<file path="src/rtl/requant_packer.sv">
// Requantizes signed accumulator results to 8-bit lanes and packs PACK lanes per output word.
// Optional saturation counter port o_sat_cnt is enabled by defining REQUANT_SAT_CNT_EN.
`ifndef ACC_W
`define ACC_W 24
`endif
`ifndef INT8
`define INT8 2'd0
`endif
`ifndef INT4
`define INT4 2'd1
`endif
`ifndef INT4_VSQ
`define INT4_VSQ 2'd2
`endif

module requant_packer #(
  parameter int unsigned ACC_W   = `ACC_W,
  parameter int unsigned SCALE_W = 16,
  parameter int unsigned SHIFT_W = 5,
  parameter int unsigned PACK    = 4
) (
  input  logic                 i_clk,
  input  logic                 i_rst,
  input  logic [1:0]           i_mode,
  input  logic [SCALE_W-1:0]   i_scale,
  input  logic [SHIFT_W-1:0]   i_shift,
  input  logic                 i_valid,
  output logic                 o_ready,
  input  logic [ACC_W-1:0]     i_psum,
  input  logic                 i_last,
  output logic                 o_valid,
  input  logic                 i_ready,
  output logic [8*PACK-1:0]    o_data,
  output logic [PACK-1:0]      o_keep,
  output logic                 o_last
`ifdef REQUANT_SAT_CNT_EN
  ,
  output logic [15:0]          o_sat_cnt
`endif
);

  localparam int unsigned PROD_W = ACC_W + SCALE_W + 1;
  localparam int unsigned RND_W  = PROD_W + 1;
  localparam int unsigned CNT_W  = (PACK > 1) ? $clog2(PACK) : 1;
  localparam int unsigned WORD_W = 8 * PACK;

  logic en;
  logic accept;

  logic                     v1;
  logic signed [PROD_W-1:0] prod1;
  logic [1:0]               mode1;
  logic [SHIFT_W-1:0]       shift1;
  logic                     last1;

  logic                     v2;
  logic [7:0]               lane2;
  logic                     last2;

  logic [CNT_W-1:0]         cnt;
  logic [WORD_W-1:0]        acc_data;

  logic signed [PROD_W-1:0] prod_c;
  logic signed [RND_W-1:0]  rnd_c;
  logic signed [RND_W-1:0]  sum_c;
  logic signed [RND_W-1:0]  shifted_c;
  logic signed [RND_W-1:0]  sat_hi_c;
  logic signed [RND_W-1:0]  sat_lo_c;
  logic                     is_int4_c;
  logic [7:0]               lane_c;
  logic [WORD_W-1:0]        word_c;
  logic [PACK-1:0]          keep_c;
  logic                     close_c;

  // Whole pipeline advances together whenever the output register can take a word.
  assign en      = !o_valid || i_ready;
  assign o_ready = en && !i_rst;
  assign accept  = i_valid && o_ready;

  assign prod_c = PROD_W'($signed(i_psum)) * PROD_W'($signed({1'b0, i_scale}));

  // Round-half-up right shift followed by mode-dependent clamp.
  always_comb begin
    rnd_c     = '0;
    if (shift1 != '0) rnd_c = RND_W'(1) << (shift1 - SHIFT_W'(1));
    sum_c     = RND_W'(prod1) + rnd_c;
    shifted_c = sum_c >>> shift1;
    is_int4_c = (mode1 == `INT4) || (mode1 == `INT4_VSQ);
    sat_hi_c  = is_int4_c ? RND_W'(7) : RND_W'(127);
    sat_lo_c  = is_int4_c ? -RND_W'(8) : -RND_W'(128);
    lane_c    = shifted_c[7:0];
    if (shifted_c > sat_hi_c)      lane_c = sat_hi_c[7:0];
    else if (shifted_c < sat_lo_c) lane_c = sat_lo_c[7:0];
  end

  always_comb begin
    word_c = acc_data;
    keep_c = '0;
    for (int i = 0; i < int'(PACK); i++) begin
      if (cnt == CNT_W'(i)) word_c[8*i +: 8] = lane2;
      keep_c[i] = (CNT_W'(i) <= cnt);
    end
    close_c = (cnt == CNT_W'(PACK - 1)) || last2;
  end

  always_ff @(posedge i_clk) begin
    if (i_rst) begin
      v1       <= 1'b0;
      prod1    <= '0;
      mode1    <= '0;
      shift1   <= '0;
      last1    <= 1'b0;
      v2       <= 1'b0;
      lane2    <= '0;
      last2    <= 1'b0;
      cnt      <= '0;
      acc_data <= '0;
      o_valid  <= 1'b0;
      o_data   <= '0;
      o_keep   <= '0;
      o_last   <= 1'b0;
    end else if (en) begin
      v1 <= accept;
      if (accept) begin
        prod1  <= prod_c;
        mode1  <= i_mode;
        shift1 <= i_shift;
        last1  <= i_last;
      end
      v2 <= v1;
      if (v1) begin
        lane2 <= lane_c;
        last2 <= last1;
      end
      o_valid <= v2 && close_c;
      if (v2) begin
        if (close_c) begin
          o_data   <= word_c;
          o_keep   <= keep_c;
          o_last   <= last2;
          acc_data <= '0;
          cnt      <= '0;
        end else begin
          acc_data <= word_c;
          cnt      <= cnt + CNT_W'(1);
        end
      end
    end
  end

`ifdef REQUANT_SAT_CNT_EN
  logic clamp_c;
  assign clamp_c = (shifted_c > sat_hi_c) || (shifted_c < sat_lo_c);

  // Counts clamped beats as they leave the rounding stage; sticks at all-ones.
  always_ff @(posedge i_clk) begin
    if (i_rst) begin
      o_sat_cnt <= '0;
    end else if (en && v1 && clamp_c && (o_sat_cnt != 16'hFFFF)) begin
      o_sat_cnt <= o_sat_cnt + 16'd1;
    end
  end
`endif

endmodule

</file>
<file path="config.mk">
export PLATFORM = ihp-sg13g2
export DESIGN_NAME = requant_packer
export DESIGN_NICKNAME = d
export VERILOG_FILES = /design/src/rtl/requant_packer.sv
export SDC_FILE = /design/constraint.sdc
export NUM_CORES = 2
export LEC_CHECK = 0
export BUFFER_PORTS_ARGS = -buffer_cell sg13g2_buf_4
export CAP_MARGIN = 15
export CORE_MARGIN = 25
export CORE_UTILIZATION = 65
export DETAILED_ROUTE_END_ITERATION = 7
export GPL_TIMING_DRIVEN = 0
export MAX_ROUTING_LAYER = Metal4
export PLACE_DENSITY = 0.82
export SLEW_MARGIN = 30
export SYNTH_ARGS = -nofsm -noshare
export SYNTH_HDL_FRONTEND = slang
export SYNTH_SLANG_ARGS = --single-unit
</file>
<file path="constraint.sdc">
create_clock -name i_clk -period 6.6 [get_ports i_clk]
set_input_delay 0.99 -clock i_clk [delete_from_list [all_inputs] [get_ports i_clk]]
set_output_delay 0.99 -clock i_clk [all_outputs]
set_load 0.005 [all_outputs]
</file>
After elaboration in Yosys (flattened, before gate mapping):

Cells that the tools add are included.

* $add $sub $neg: 3
* $mul: 1
* magnitude comparators: 5
* eq/ne operators: 5
* shift operators: 2
* multiplexer cells: 11
* reductions and logical operators: 14

Operators by type and width (count)
* $mux 8: 6
* $add 41x42->42: 1
* $gt 42x8->1: 1
* $lt 42x8->1: 1
* $mux 42: 1
* $shl 1x5->42 const A: 1
* $sshr 42x5->42: 1
* $mul 24x17->41: 1
* $mux 32: 1
* $mux 7: 2
* $eq 2x2->1 const B: 3
* $reduce_and 2->1: 3
* $reduce_bool 5->1: 1
* $sub 5x1->5 const B: 1
* $eq 2x1->1 const B: 2
* $le 2x2->1 const A: 2
* $logic_and 1x1->1: 3
* $logic_or 1x1->1: 3
* $reduce_and 3->1: 1
* $add 2x1->2 const B: 1
* $le 1x2->1 const A: 1
* $logic_not 1->1: 2
* $logic_not 2->1: 1
* $mux 2: 1

* register bits: 132
* output and inout bits: 39
* word-level logic and storage cells: 55

Longest topological paths before layout:

* word-level depth: 8
* depth in mapped cells: 44
* mapped depth without buffers: 34

Worst setup path after synthesis:

No wires, ideal clock.

* path type: input to register
* from: input port i_psum[7]
* to: register prod1[39]
* arrival time: 5232 ps
* path slack: 1244 ps
* stages: 40
* path through: buf_4 > buf_4 > nand2_2 > xor2_1 > xnor2_1 > xor2_1 > xnor2_1 > xnor2_1 > xnor2_1 > buf_2 > a221oi_1 > nor4_2 > xnor2_1 > o21ai_1 > a21oi_1 > and2_1 > a221oi_1 > buf_2 > (+4 left out) > a21o_2 > a21oi_2 > o21ai_1 > buf_4 > a221oi_1 > nor3_1 > o21ai_1 > a21oi_2 > o21ai_1 > a21oi_2 > nor3_1 > o21ai_1 > a21oi_2 > o21ai_1 > nand3_1 > a221oi_1 > xnor2_1 > o21ai_1

* word-level cells in the longest chain between the ends: 1

RTL lines
* start, declared: RTL line 29 `input logic [ACC_W-1:0] i_psum,`
* $mul 24x17->41: RTL line 80 `assign prod_c = PROD_W'($signed(i_psum)) * PROD_W'($signed({1'b0, i_scale}));`
* end signal, assigned: RTL line 125 `prod1 <= prod_c;`
* end, declared: RTL line 51 `logic signed [PROD_W-1:0] prod1;`

Every way passes these cells.
A chain may end at the register's enable or synchronous reset.

Worst setup path in the final report:

* from: input port i_psum[1]
* to: register prod1[38]

Same word-level chain as after synthesis.

==> impl_results.md <==
- Failing checks: fanout limit
- Initial core utilization: 65.8%
- Core Region: 81000 um2
- Clk pin slew, worst setup/hold paths: 0.03 ns
- Inst Count DP: 5261
- Longest Clk Path Bufs: 3
- Root Driver: buf_16
- Setup-failing EPs final: 0
- CP max stage cell: xnor2_1
- Routed vias: 34535
- WP data required: 6.77 ns
- Reg2reg end: lane2[3]
- XOR/XNOR share of the synthesized area: 21.9%
- WHS: 0.271 ns
- Tcrit/Tclk final: 94.9%
- Seq pwr share: 12.3%
- Yosys top cell by area: xnor2_1
- Io pins: 91
- Wirelength per Cell: 25.1 um
- Critical Path Sink Type: flop
- WL final: 134000 um
- Logic gate share of total power: 73.8%
- Lkg Pwr: 1.67 uW
- Final worst slack: 0.340 ns
- Max Freq: 160 MHz
- R2r worst-path depth: 46
- Worst clock skew: 0.00902 ns
- Non-Filler Instances: 5352
- Post-Layout Inst Area: 59500 um2
- Power Internal: 5640 uW
- Iter 0 DRT Violations: 2767
- Share of cells above drive strength 1: 5.42%
- Setup WS pre-CTS: -0.436 ns
- Initial antenna violation count: 0
- GPL Wtd Cong: 0.683
- Hold path start: acc_data[24]
- Metal4 Use GR: 0.976%
- Syn Inst Count: 4831
- TritonCTS buffer count: 49
- FF+latch count, synth: 132
- First-pass GRT wire length: 209000 um
- Sw Share: 46.2%
- Worst Max-Slew Pin Slew: 0.516 ns
- Worst Hold Class: reg2reg
- Area Growth Syn to Fin: 11.5%
- Pin count of the biggest net entering global routing: 17
- Synth Warn #: 1
- GRT Max-Usage Layer: Metal2
- Clk Latency, worst-skew pair: 0.29 ns
- Crit path kind: in2reg
- Most frequent cells in the layout: nand2_1 (731), buf_1 (626), xnor2_1 (576), o21ai_1 (558), nor2_1 (425)
- Die ar.: 113000 um2
- Rows: 75
- Clock power share: 14.0%
- Dpl cell area: 56800 um2
- Final hold violation count: 0
- Synth unique cells: 40
- Slew margin rel.: 79.4%
- Nets: 5402
- Synthesized cell area: 53300 um2
- Die W: 336 um
- Net switching power: 4850 uW
- WP buf/inv: 13
- # port buffers: 54
- GRT Residual Overflow: 0
- GRT Metal2 Usage: 35.8%
- Overall Global Routing Usage: 20.9%
- Clk sinks: 132
- Vias per cell: 6.45
- Hold endpoint: acc_data[24]
- DRC: 0
- Vias in the first global route: 32784
- Final Power: 10500 uW
- R2R setup slack: 0.52 ns
- Grt Metal3 use: 25.0%
- Commonest non-fill, non-tap cell in the layout: nand2_1
- Fin. max-slew vios: 0
- DR pass1 iterations: 5
- Crit-path leading delay family: compound AO/OA/AOI/OAI gates
- Worst path arrival time: 6.43 ns
- DIE HEIGHT: 336 um
- TAP cells: 0
- Startpoint type of the worst setup path: input port
- Worst Hold Path Cells: 1
- Status: complete, but fails checks
- Worst R2R Start: shift1[3]
- Critical Path Fanout Max: 8
- Register area share after synthesis: 12.1%
- Power Density: 177 nW/um2
- Maximum vdd drop: 20800 uV
- Top post-synthesis cells by area: xnor2_1 (16%), dfrbpq_1 (12%), nand2_1 (10%)
- Hpwl dp: 109000 um
- Mux contribution to synthesized area: 3.46%
- Slowest stage delay, CP: 0.21 ns
- Antenna Cells: 0
- Most used cell, CP: o21ai_1
- Hold_buf cts: 0
- Max-fanout violation count: 1
- Min cycle time layout: 6.26 ns
- TritonCTS clock tree: done
- Simple-gate share of the synthesized area: 31.8%
- Largest family of logic cells by synthesized area: simple AND/OR/NAND/NOR gates
- Antenna-violating nets left: 0
- Top cell type's share of synthesized area: 15.7%
- Max Cap Violations: 0
- Post-Syn Area per Cell: 11.0 um2
- Most used DFF post-synth: dfrbpq_1
- H-tree Lvls: 5
- Compound-Gate Fraction of Synth Area: 21.0%
power groups by stage:
stage          Clock (uW)  Combinational, uW  Sequential (uW)
2_1_floorplan           0               6160             1290
3_3_place_gp            0               7290             1290
3_5_place_dp            0               7540             1290
4_1_cts              1460               7580             1290
5_1_grt              1510               8570             1290
6_report             1470               7740             1290
cell type report:
class	count	area (um2)
Fill cell	4152	21500
Tie cell	132	958
Timing Repair Buffer	338	2930
Multi-Input combinational cell	4072	41700
Clock buffer	49	2220
Buffer	491	4430
Clock inverter	4	21.8
Inverter	134	733
Sequential cell	132	6470
sequential cells by signal, indices dropped and copies added, names as in the netlist:
| name | count |
|---|---|
| lane2 | 8 |
| o_data | 32 |
| acc_data | 32 |
| o_valid | 1 |
| o_keep | 4 |
| last1 | 1 |
| mode1 | 2 |
| prod1 | 41 |
| o_last | 1 |
| cnt | 2 |
| last2 | 1 |
| v2 | 1 |
| v1 | 1 |
| shift1 | 5 |
worst max path at each step:
stage,startpoint,endpoint,slack (ns),depth (start not counted)
global route,i_scale[9],prod1[39],-0.04,44
finish,i_psum[1],prod1[38],0.34,45
global placement,i_scale[8],prod1[39],0.28,41
floorplan,i_psum[7],prod1[39],1.24,40
CTS,i_psum[5],prod1[40],0.02,42
detailed placement,i_psum[2],prod1[39],-0.44,44
synth_stat cells (25+ instances only):
library cell  instances
nor3_1              116
nor2b_1              81
nor2_1              427
a221oi_1             44
buf_1               383
nand2b_1            126
a21oi_1             309
nor4_1               28
buf_2                45
nand3b_1             50
dfrbpq_1            132
a22oi_1             134
buf_4                36
nand3_1              94
or2_1               101
nand4_1              56
inv_1               132
and2_1              156
a21o_1               86
o21ai_1             558
mux2_1               87
nand2_1             731
xnor2_1             576
buf_8                25
xor2_1              228
per-layer routing:
metal | wire [um] | vias to the layer above
Metal5 | 0 | -
Metal4 | 13400 | 0
Metal3 | 60900 | 1895
Metal2 | 59800 | 15634
Metal1 | - | 17006
timing repair:
action	in CTS	in global routing
setup buffers	2	37
pin swaps	1	27
setup endpoints to repair	3	8
gates resized for setup	1	38
hold endpoints to repair	0	0
worst reg2reg max path: cells and delay by family, from the launching register on:
kind | cells | stage delay, ns
simple gates | 19 | 2.43
compound gates | 14 | 1.83
buf+inv | 13 | 1.52
flops | 1 | 0.17
cells by family (layout without fill, tap and decap cells):
family | after synthesis | after routing
flip-flops | 132 | 132
buffers and inverters | 626 | 1016
multiplexers | 94 | 94
XOR/XNOR | 804 | 804
AND/OR/NAND/NOR | 2035 | 2035
AO/OA/AOI/OAI | 1139 | 1139
other | 1 | 132
stage by stage:
step                utilization [%]  TNS (ns)
floorplan                         -         0
global placement               68.0         0
detailed placement             70.2     -1.82
CTS                            73.0         0
global route                   73.4   -0.0975
finish                         73.4         0
No activity file was read; power rests on OpenSTA's default activity.
